--- src/rtl/loader_pkg.sv ---
// Shared types and constants for the program loader and its timeout counter.
package loader_pkg;
    typedef enum logic [2:0] {
        IDLE, ACCEPT, WRITE, VADDR, VCHECK, RUN, FINISH
    } state_t;

    typedef enum logic [1:0] {
        ERR_NONE    = 2'b00,
        ERR_VERIFY  = 2'b01,
        ERR_TIMEOUT = 2'b10
    } err_t;

    localparam logic MODE_PROG = 1'b1;
    localparam logic MODE_RUN  = 1'b0;
endpackage

--- src/rtl/sat_counter.sv ---
// Saturating up-counter with synchronous clear; term flags the limit value.
module sat_counter #(
    parameter int WIDTH = 10,
    parameter int LIMIT = 1023
) (
    input  logic clk,
    input  logic rst_n,
    input  logic en,
    input  logic clr,
    output logic term
);
    localparam logic [WIDTH-1:0] LIM = WIDTH'(LIMIT);

    logic [WIDTH-1:0] count;

    always_ff @(posedge clk or negedge rst_n) begin
        if (!rst_n)                   count <= '0;
        else if (clr)                 count <= '0;
        else if (en && count != LIM)  count <= count + WIDTH'(1);
    end

    assign term = (count == LIM);
endmodule

--- src/rtl/program_loader.sv ---
// Streams program bytes into CPU RAM, optionally reads them back for checking,
// then releases the CPU into run mode and waits for halt with a timeout.
module program_loader
    import loader_pkg::*;
#(
    parameter int NWORDS  = 16,
    parameter int VERIFY  = 1,
    parameter int TIMEOUT = 1023
) (
    input  logic       CLK,
    input  logic       nRST,
    input  logic       start,
    input  logic       byte_valid,
    input  logic [7:0] byte_data,
    output logic       byte_ready,
    output logic       mode,
    output logic [7:0] instr,
    output logic [3:0] addr,
    output logic       WEN,
    input  logic [7:0] ramload,
    input  logic       halt,
    output logic       busy,
    output logic       done,
    output logic [1:0] err,
    output logic [3:0] err_addr
);
    localparam logic [3:0] LAST      = 4'(NWORDS - 1);
    localparam bit         VERIFY_EN = (VERIFY != 0);

    state_t     state, state_n;
    err_t       err_q;
    logic [3:0] cnt;
    logic       start_pend;
    logic       tmo;
    logic       mismatch;
    logic [7:0] shadow [NWORDS];

    assign err      = err_q;
    assign mismatch = (ramload != shadow[cnt]);

    sat_counter #(.WIDTH(10), .LIMIT(TIMEOUT)) u_tmo (
        .clk   (CLK),
        .rst_n (nRST),
        .en    (state == RUN),
        .clr   (state != RUN),
        .term  (tmo)
    );

    always_ff @(posedge CLK or negedge nRST) begin
        if (!nRST) state <= IDLE;
        else       state <= state_n;
    end

    always_comb begin
        state_n    = state;
        byte_ready = 1'b0;
        WEN        = 1'b0;
        mode       = MODE_PROG;
        busy       = 1'b1;
        case (state)
            IDLE: begin
                busy = 1'b0;
                if (start || start_pend) state_n = ACCEPT;
            end
            ACCEPT: begin
                byte_ready = 1'b1;
                if (byte_valid) state_n = WRITE;
            end
            WRITE: begin
                WEN = 1'b1;
                if (cnt != LAST)    state_n = ACCEPT;
                else if (VERIFY_EN) state_n = VADDR;
                else                state_n = RUN;
            end
            VADDR:  state_n = VCHECK;
            VCHECK: begin
                if (mismatch)         state_n = FINISH;
                else if (cnt == LAST) state_n = RUN;
                else                  state_n = VADDR;
            end
            RUN: begin
                mode = MODE_RUN;
                if (halt || tmo) state_n = FINISH;
            end
            FINISH: begin
                busy    = 1'b0;
                state_n = IDLE;
            end
            default: state_n = IDLE;
        endcase
    end

    // addr is loaded on the edge entering VADDR so RAM data lines up with VCHECK
    always_ff @(posedge CLK or negedge nRST) begin
        if (!nRST) begin
            cnt        <= '0;
            addr       <= '0;
            instr      <= '0;
            done       <= 1'b0;
            err_q      <= ERR_NONE;
            err_addr   <= '0;
            start_pend <= 1'b0;
        end else begin
            case (state)
                IDLE: begin
                    start_pend <= 1'b0;
                    if (start || start_pend) begin
                        cnt      <= '0;
                        done     <= 1'b0;
                        err_q    <= ERR_NONE;
                        err_addr <= '0;
                    end
                end
                ACCEPT: begin
                    if (byte_valid) begin
                        instr <= byte_data;
                        addr  <= cnt;
                    end
                end
                WRITE: begin
                    if (cnt != LAST) begin
                        cnt <= cnt + 4'd1;
                    end else if (VERIFY_EN) begin
                        cnt  <= '0;
                        addr <= '0;
                    end
                end
                VCHECK: begin
                    if (mismatch) begin
                        err_q    <= ERR_VERIFY;
                        err_addr <= cnt;
                        done     <= 1'b1;
                    end else if (cnt != LAST) begin
                        cnt  <= cnt + 4'd1;
                        addr <= cnt + 4'd1;
                    end
                end
                RUN: begin
                    if (halt) begin
                        done <= 1'b1;
                    end else if (tmo) begin
                        err_q <= ERR_TIMEOUT;
                        done  <= 1'b1;
                    end
                end
                FINISH: begin
                    if (start) start_pend <= 1'b1;
                end
                default: ;
            endcase
        end
    end

    always_ff @(posedge CLK) begin
        if (state == ACCEPT && byte_valid) shadow[cnt] <= byte_data;
    end
endmodule

--- config.mk ---
export PLATFORM = ihp-sg13g2
export DESIGN_NAME = program_loader
export DESIGN_NICKNAME = d
export VERILOG_FILES = /design/src/rtl/loader_pkg.sv /design/src/rtl/sat_counter.sv /design/src/rtl/program_loader.sv
export SDC_FILE = /design/constraint.sdc
export NUM_CORES = 1
export LEC_CHECK = 0
export BUFFER_PORTS_ARGS = -buffer_cell sg13g2_buf_2
export CORE_MARGIN = 22
export CORE_UTILIZATION = 61
export DETAILED_ROUTE_END_ITERATION = 12
export MAX_ROUTING_LAYER = Metal4
export PLACE_DENSITY_LB_ADDON = 0.3
export SYNTH_ARGS = -nofsm -noshare
export SYNTH_HDL_FRONTEND = slang
export SYNTH_SLANG_ARGS = --single-unit
--- constraint.sdc ---
create_clock -name CLK -period 2.5 [get_ports CLK]
set_clock_uncertainty 0.1 [all_clocks]
set_input_delay 0.375 -clock CLK [delete_from_list [all_inputs] [get_ports CLK]]
set_output_delay 0.375 -clock CLK [all_outputs]
set_load 0.02 [all_outputs]
==> results of run 1 <==
[through the flow]
stage / area [um2] / hold slack, ps / utilization, % / setup slack [ps] / total power [uW]
after global routing: 17900 / 87.7 / 73.1 / 112 / 11400
after CTS: 17900 / 73.3 / 73.0 / 163 / 10900
after global placement: 16400 / 174 / 66.8 / 278 / 8050
after detailed placement: 16400 / 178 / 66.8 / 178 / 8140
final: 17900 / 116 / 73.1 / 211 / 10900
after floorplan: 16300 / 168 / - / 723 / 7600
[layout by cell type, fill, tap and decap left out, types with 2 or more instances in the layout]
cell type	synthesis	final
buf_4	8	2
nand3b_1	2	2
inv_1	11	16
buf_16	7	16
nor2b_1	3	3
xnor2_1	7	7
nor4_2	4	4
nor2_1	43	43
buf_1	33	64
nand3_1	11	11
dfrbpq_1	165	165
nor3_1	23	23
and2_1	12	12
a21oi_1	15	15
nor4_1	5	5
buf_2	11	49
nand2_1	29	29
or2_1	2	2
mux2_1	168	168
nand2b_1	5	5
nor2_2	3	3
nand4_1	6	6
o21ai_1	35	35
nand2_2	2	2
buf_8	5	36
a221oi_1	4	4
a21o_1	6	6
inv_2	3	3
mux4_1	23	23
tiehi	1	128
a22oi_1	13	13
xor2_1	6	6
and3_1	3	3
and4_1	5	5
[registers in the layout, summed over array words and instances (netlist names)]
register	count
addr	4
cnt	4
done	1
err	2
err_addr	4
instr	8
shadow	128
start_pend	1
state	3
u_tmo.count	10
[layout make-up]
class / count / area (um2) / area share [%]
Clock buffer: 49 / 1500 / 8.38
Clock inverter: 5 / 27.2 / 0.152
Inverter: 15 / 92.5 / 0.516
Multi-Input combinational cell: 437 / 6300 / 35.1
Sequential cell: 165 / 8080 / 45.1
Tie cell: 128 / 929 / 5.18
Timing Repair Buffer: 118 / 1010 / 5.62
[critical path, cell delays in order (launching register included)]
cell and delay (ps):
dfrbpq_1 360, buf_1 220, mux4_1 260, a22oi_1 150
nand2_1 90, xor2_1 120, nor3_1 250, and4_1 220
a21o_1 190, mux2_1 190
[routing by layer]
metal / track usage [%] / wire length [um] / vias to the layer above
Metal1: - / - / 2936
Metal2: 24.0 / 14900 / 2809
Metal3: 13.7 / 11700 / 239
Metal4: 0.278 / 1440 / 0
Metal5: - / 0 / -
[timing repair]
action,4_1_cts,5_1_grt
endpoints found under the setup margin,0,4
setup buffers,0,1
resized for setup,0,0
[worst max-delay path by stage]
stage                  startpoint                 endpoint  cells after the start
2_1_floorplan  cnt[2]$_DFFE_PN0P_       cnt[3]$_DFFE_PN0P_                     11
3_3_place_gp   cnt[0]$_DFFE_PN0P_  err_addr[1]$_DFFE_PN0P_                     12
3_5_place_dp   cnt[0]$_DFFE_PN0P_  err_addr[2]$_DFFE_PN0P_                     12
4_1_cts        cnt[1]$_DFFE_PN0P_  err_addr[2]$_DFFE_PN0P_                     10
5_1_grt        cnt[1]$_DFFE_PN0P_      addr[2]$_DFFE_PN0P_                      9
6_report       cnt[1]$_DFFE_PN0P_      addr[2]$_DFFE_PN0P_                      9
[kinds of logic after synthesis]
family                    share of synthesized area [%]
xor gates and xnor gates                           1.23
AOI/OAI and AO/OA                                  4.74
buffers and inverters                              6.40
other                                            0.0472
DFF                                                52.6
muxes                                              25.5
and+or+nand+nor                                    9.47
[report_power, final]
group	internal, uW	switching (uW)
registers	4900	395
logic	1530	1340
clock network	1900	874
==> flow_summary.yaml, run 1 <==
global_routing:
  grt_overflow: 0
  grt_pass1_wl_um: 43900
  grt.total_usage_pct: 12.8
  grt_max_degree: 17
  grt_pass1_vias: 6287
  antenna_found_initial: 0
critical_path:
  worst_setup_path_end_kind: "register"
  r2r_end: "addr[2]$_DFFE_PN0P_"
  r2r_cells: 9
  required_ps: 2660
  crit_fanout: 7
  critical_path.startpoint_type: "register"
  crit_type: "register to register"
  arrival_ps: 2440
  r2r_start: "cnt[1]$_DFFE_PN0P_"
  rrSetupSlack_ps: 210
outcome:
  violations: "fanout limit"
  status: "finished, violations left"
die:
  tapCellCount: 0
  die_h_um: 203
  dieArea_um2: 41100
  start_util_pct: 62.6
  die_w_um: 203
  rows: 41
  io_pins: 44
  coreArea_um2: 24500
sta:
  setup_violations: 0
  worst_pin_slew_ps: 399
  hold_viol: 0
  fmax_mhz: 437
  period_minus_slack_ps: 2290
  finalCritPeriodShare_pct: 91.6
  maxSlewViolCount: 0
  maxSlewHeadroom_pct: 84.1
  finalSetupTns_ps: 0
  rsz0062_at_grt: "no"
  drv_fanout: 1
yosys:
  synth_top_area_share_pct: 52.6
  yosys_warnings: 1
  synthCells: 682
  yosysTopAreaCell: "dfrbpq_1"
  synth_most_common_cell: "mux2_1"
  avgSynthCellArea_um2: 22.5
  syn_area_um2: 15400
  ys_top_cells_by_count: "mux2_1, dfrbpq_1, nor2_1"
  synthFlopType: "dfrbpq_1"
  ys_seq_elements: 165
  synthTopCellsByArea: "dfrbpq_1, mux2_1, mux4_1"
  ys_seq_area_share_pct: 52.6
  ys_types: 37
power_and_ir_drop:
  worst_ir_drop_vdd_mv: 6.72
  power.density_nw_per_um2: 610
  p_leak_uw: 0.545
clocking:
  postCtsHoldBufs: 0
  numClockSinks: 165
  h-tree-depth: 5
  clk_path_buf_depth: 3
  cts_tree: "done"
  cts_made_buffers: 49
  path_clk_slew_ps: 30
  root_buffer: "buf_8"
  insertion_delay_ps: 380
layout:
  fill_cells: 995
  nets: 935
  stdcell_count: 917
  drive_gt1_share_pct: 12.8
  diodes: 0
  area_growth_pct: 16.7
placed_design:
  gp_congestion: 0.624
  dp_cells: 862
  hpwlAfterDp_um: 20400
  io_buffers: 43
routing:
  drt_iter0_drc: 349
  dr.pass1.iters: 4
  wire_per_inst_um: 30.5
  ant_nets: 0
  drcViolationCount: 0
  viasPerCell: 6.53
  vias: 5984
  wl_um: 28000
job:
  maxCapViolations: 0
hold_path:
  worstHoldPathType: "input pin to register"
  hold_end: "shadow[15][5]$_DFFE_PP_"
  worstHoldStart: "byte_data[5]"
  hold-path-cell-count: 2
Power figures use the tool's default switching activity.
==> run 2, diff against run 1 <==
--- a/config.mk
+++ b/config.mk
@@ -8,3 +8,3 @@
 export BUFFER_PORTS_ARGS = -buffer_cell sg13g2_buf_2
-export CORE_MARGIN = 22
+export CORE_MARGIN = 20
 export CORE_UTILIZATION = 61
==> constraint.sdc (replaced) <==
create_clock -name CLK -period 2.5 [get_ports CLK]
set_clock_uncertainty 0.1 [all_clocks]
set_input_delay 0.25 -clock CLK [delete_from_list [all_inputs] [get_ports CLK]]
set_output_delay 0.25 -clock CLK [all_outputs]
set_load 0.02 [all_outputs]
==> flow_summary.yaml, run 2 (synthesized netlist as in run 1, its figures left out) <==
outcome:
  status: "finished, violations left"
  violations: "fanout limit"
routing:
  drcViolationCount: 0
  wire_per_inst_um: 30.3
  viasPerCell: 6.49
  wl_um: 27900
  drt_iter0_drc: 474
  ant_nets: 0
  vias: 5973
  dr.pass1.iters: 4
placed_design:
  gp_congestion: 0.604
  place_ws_ps: 182
  io_buffers: 43
  dp_cells: 860
  hpwlAfterDp_um: 20900
sta:
  maxSlewHeadroom_pct: 66.8
  holdWs_ps: 27.0
  layout_setup_ws_ps: 112
  finalCritPeriodShare_pct: 95.5
  hold_viol: 0
  setup_violations: 0
  rsz0062_at_grt: "no"
  maxSlewViolCount: 0
  drv_fanout: 1
  worst_pin_slew_ps: 833
  period_minus_slack_ps: 2390
  fmax_mhz: 419
  finalSetupTns_ps: 0
die:
  die_w_um: 199
  die_h_um: 199
  io_pins: 44
  rows: 41
  tapCellCount: 0
  start_util_pct: 62.6
  coreArea_um2: 24500
  dieArea_um2: 39500
global_routing:
  grt_pass1_wl_um: 43800
  grt.total_usage_pct: 13.4
  grtUsagemetal4_pct: 0.250
  grt_pass1_vias: 6199
  grt_max_degree: 17
  grt_overflow: 0
  grt.busiest_layer: "Metal2"
  grtUsagemetal2_pct: 25.0
  antenna_found_initial: 0
  gr-usage-metal3_pct: 14.7
layout:
  final_common_cell: "mux2_1"
  stdcell_count: 920
  multi_input_area_um2: 6300
  regMostFlops: "shadow"
  area_growth_pct: 17.1
  regArea_um2: 8080
  fill_cells: 969
  top_regs: "shadow (128), u_tmo.count (10), instr (8)"
  largest_reg_flops: 128
  drive_gt1_share_pct: 12.7
  diodes: 0
  final_cell_mix: "mux2_1, dfrbpq_1, tiehi"
  nets: 938
critical_path:
  required_ps: 2650
  crit_path_frequent_cell: "buf_2"
  worst_setup_path_end_kind: "register"
  crit_type: "register to register"
  crit_chain: "buf_2 > buf_2 > buf_1 > mux2_1 > nor2_1 > or3_1 > a21oi_1 > nor3_1 > nand4_1 > buf_4 > a22oi_1 > o21ai_1"
  critical_path.startpoint_type: "register"
  cpPeakStageDelay_ps: 380
  crit_slowest_cell: "nand4_1"
  crit_fanout: 8
  arrival_ps: 2530
clocking:
  path_clk_slew_ps: 30
  clk_path_buf_depth: 3
  root_buffer: "buf_8"
  h-tree-depth: 5
  insertion_delay_ps: 370
  cts_made_buffers: 49
  numClockSinks: 165
  cts_tree: "done"
  cts_setup_buffers: 0
power_and_ir_drop:
  p_leak_uw: 0.550
  worst_ir_drop_vdd_mv: 7.04
  power.density_nw_per_um2: 607
job:
  maxCapViolations: 0
hold_path:
  worstHoldPathType: "input pin to register"
## run 2: repair_timing
action | in CTS | in global routing
hold buffers | 6 | 0
gates resized for setup | 0 | 0
hold endpoints to repair | 15 | 0
setup endpoints to repair | 0 | 0
## run 2: area by class of cell
type / count / share of cell area [%]
clock buffer: 49 / 8.36
tie: 128 / 5.16
timing repair buffer: 121 / 5.92
sequential: 165 / 44.9
clock inverter: 5 / 0.151
inverter: 15 / 0.514
multi-input combinational: 437 / 35.0
## run 2: worst paths after layout
kind                                          from                       to  slack (ps)  cells after the start
worst min register to register  err[1]$_DFFE_PN0P_       err[1]$_DFFE_PN0P_         180                      2
worst min-delay path                  byte_data[3]   shadow[8][3]$_DFFE_PP_          30                      2
worst max-delay path            cnt[2]$_DFFE_PN0P_  err_addr[0]$_DFFE_PN0P_         110                     12
worst max register to register  cnt[2]$_DFFE_PN0P_  err_addr[0]$_DFFE_PN0P_         110                     12
min in group asynchronous                     nRST   start_pend$_DFFE_PN0P_          60                      1
max in group asynchronous                     nRST         done$_DFFE_PN0P_        1760                      3
## run 2: metal layers
metal / up-vias / wire (um)
Metal5: - / 0
Metal4: 0 / 1520
Metal3: 266 / 11900
Metal2: 2759 / 14500
Metal1: 2948 / -
## run 2: where the power goes
part           total (uW)  switching [uW]  internal (uW)
clock                2750             845           1900
combinational        2900            1370           1530
sequential           5280             379           4900
## run 2: worst max-delay path: cells and delay by family (launching register included)
kind | cells | cell delay [ps]
compound gates | 3 | 230
simple gates | 4 | 800
flops | 1 | 290
mux | 1 | 170
buf+inv | 4 | 670
## run 2: through the flow
| stage | total power (uW) | utilization (%) | area [um2] |
|---|---|---|---|
| 2_1_floorplan | 7600 | - | 16300 |
| 3_3_place_gp | 8040 | 66.7 | 16400 |
| 3_5_place_dp | 8160 | 66.7 | 16400 |
| 4_1_cts | 10900 | 73.3 | 18000 |
| 5_1_grt | 11400 | 73.3 | 18000 |
| 6_report | 10900 | 73.3 | 18000 |
==> run 3, diff against run 2 <==
Settings changed: ABC_AREA from default to 1.
==> flow_summary.yaml, run 3 <==
routing:
  wl_um: 28800
  ant_nets: 0
  drcViolationCount: 0
  wire_per_inst_um: 22.8
  viasPerCell: 5.62
  vias: 7111
  dr.pass1.iters: 5
  drt_iter0_drc: 352
clocking:
  h-tree-depth: 5
  root_buffer: "buf_8"
  insertion_delay_ps: 370
  clk_path_buf_depth: 3
  cts_tree: "done"
  path_clk_slew_ps: 30
  numClockSinks: 165
  cts_made_buffers: 49
die:
  io_pins: 44
  coreArea_um2: 24400
  tapCellCount: 0
  dieArea_um2: 39100
  die_h_um: 198
  start_util_pct: 62.3
  rows: 41
  die_w_um: 198
sta:
  fmax_mhz: 433
  maxSlewHeadroom_pct: 87.3
  worst_pin_slew_ps: 319
  hold_viol: 0
  finalSetupTns_ps: 0
  finalCritPeriodShare_pct: 92.4
  rsz0062_at_grt: "no"
  drv_fanout: 1
  maxSlewViolCount: 0
  setup_violations: 0
  period_minus_slack_ps: 2310
  holdWs_ps: 21.6
layout:
  area_growth_pct: 19.0
  diodes: 0
  final_common_cell: "nand2_1"
  stdcell_count: 1266
  fill_cells: 1133
  nets: 1284
  final_cell_mix: "nand2_1, dfrbpq_1, o21ai_1"
  largest_reg_flops: 128
  drive_gt1_share_pct: 16.0
  top_regs: "shadow (128), u_tmo.count (10), instr (8)"
  regMostFlops: "shadow"
yosys:
  yosysTopAreaCell: "dfrbpq_1"
  ys_types: 27
  synthCells: 1001
  ys_top_cells_by_count: "nand2_1, dfrbpq_1, o21ai_1"
  synth_top_area_share_pct: 53.2
  synth_most_common_cell: "nand2_1"
  synthTopCellsByArea: "dfrbpq_1, nand2_1, o21ai_1"
  ys_seq_elements: 165
  avgSynthCellArea_um2: 15.2
  ys_seq_area_share_pct: 53.2
  synthFlopType: "dfrbpq_1"
  yosys_warnings: 1
  syn_area_um2: 15200
placed_design:
  dp_cells: 1208
  io_buffers: 43
  gp_congestion: 0.599
  hpwlAfterDp_um: 21600
global_routing:
  grt_max_degree: 17
  grt_pass1_vias: 7048
  grt.total_usage_pct: 13.9
  grt_pass1_wl_um: 45500
  grt_overflow: 0
  antenna_found_initial: 0
power_and_ir_drop:
  p_leak_uw: 0.501
  power.density_nw_per_um2: 561
  worst_ir_drop_vdd_mv: 8.61
outcome:
  status: "finished, violations left"
  violations: "fanout limit"
critical_path:
  crit_buf_inv: 4
  cpLargestDelayFamily: "simple AND/OR/NAND/NOR gates"
  crit_path_frequent_cell: "nand2_2"
  crit_chain: "buf_1 > nor2_2 > buf_8 > buf_4 > nand2_2 > nand2_1 > nor2_1 > nor2_1 > nor2_1 > nand2_2 > nand2_2 > nand2_1 > nand2_2 > nor2_2 > nand3_1 > nand3_1 > buf_1 > nand2_2 > o21ai_1"
  worst_setup_path_end_kind: "register"
  crit_slowest_cell: "dfrbpq_1"
  crit_fanout: 8
  cpPeakStageDelay_ps: 280
  arrival_ps: 2440
  crit_type: "register to register"
  required_ps: 2630
  critical_path.startpoint_type: "register"
hold_path:
  worstHoldPathType: "input pin to register"
job:
  maxCapViolations: 0
[run 3: repair_timing]
item | CTS | global route
endpoints found under the setup margin | 0 | 4
setup buffers | 0 | 1
hold buffers | 3 | 0
endpoints found under the hold margin | 7 | 0
resized for setup | 0 | 1
[run 3: logic make-up (layout without fill, tap and decap cells)]
logic type	after synthesis	after routing	synth area share [%]
AOI/OAI and AO/OA	188	188	11.3
xor gates and xnor gates	2	2	0.191
buffers and inverters	111	249	6.85
DFF	165	165	53.2
other	1	128	0.0478
and+or+nand+nor	534	534	28.4
[run 3: path summary, 6_finish.rpt]
check | start | to | slack [ps] | depth (start not counted)
max in group asynchronous | nRST | cnt[2]$_DFFE_PN0P_ | 1390 | 4
setup / recovery | cnt[0]$_DFFE_PN0P_ | err_addr[0]$_DFFE_PN0P_ | 190 | 19
min in group asynchronous | nRST | u_tmo.count[5]$_DFFE_PN0P_ | 370 | 2
setup reg to reg | cnt[0]$_DFFE_PN0P_ | err_addr[0]$_DFFE_PN0P_ | 190 | 19
hold reg to reg | addr[1]$_DFFE_PN0P_ | addr[1]$_DFFE_PN0P_ | 180 | 2
hold / removal | byte_data[4] | shadow[6][4]$_DFFE_PP_ | 20 | 3
[run 3: stage by stage]
step | worst slack [ps] | utilization (%) | power, uW | area (um2)
2_1_floorplan | 901 | - | 6830 | 16100
3_3_place_gp | 303 | 67.6 | 7260 | 16500
3_5_place_dp | 228 | 67.6 | 7340 | 16500
4_1_cts | 208 | 74.1 | 10100 | 18100
5_1_grt | 0.293 | 74.1 | 10600 | 18100
6_report | 190 | 74.1 | 10100 | 18100
[run 3: final cells by class]
| class | count | area (um2) | share of cell area, % |
|---|---|---|---|
| clock buffer | 49 | 1500 | 8.32 |
| clock inverter | 5 | 27.2 | 0.151 |
| inverter | 62 | 365 | 2.02 |
| timing repair buffer | 133 | 1110 | 6.15 |
| sequential | 165 | 8080 | 44.7 |
| multi-input combinational | 724 | 6060 | 33.5 |
| tie | 128 | 929 | 5.14 |
[run 3: layer usage]
| layer | wire, um | global-route usage, % | vias to the layer above |
|---|---|---|---|
| Metal5 | 0 | - | - |
| Metal4 | 1180 | 0.183 | 0 |
| Metal3 | 12900 | 16.0 | 208 |
| Metal2 | 14800 | 24.7 | 3175 |
| Metal1 | - | - | 3728 |
[run 3: power by group]
group	internal, uW	switching (uW)
Combinational	808	1460
Clock	1900	872
Sequential	4750	354
[run 3: tightest hold or removal path, stage by stage]
cell and delay [ps]:
buf_2 60, inv_1 60, o21ai_1 80
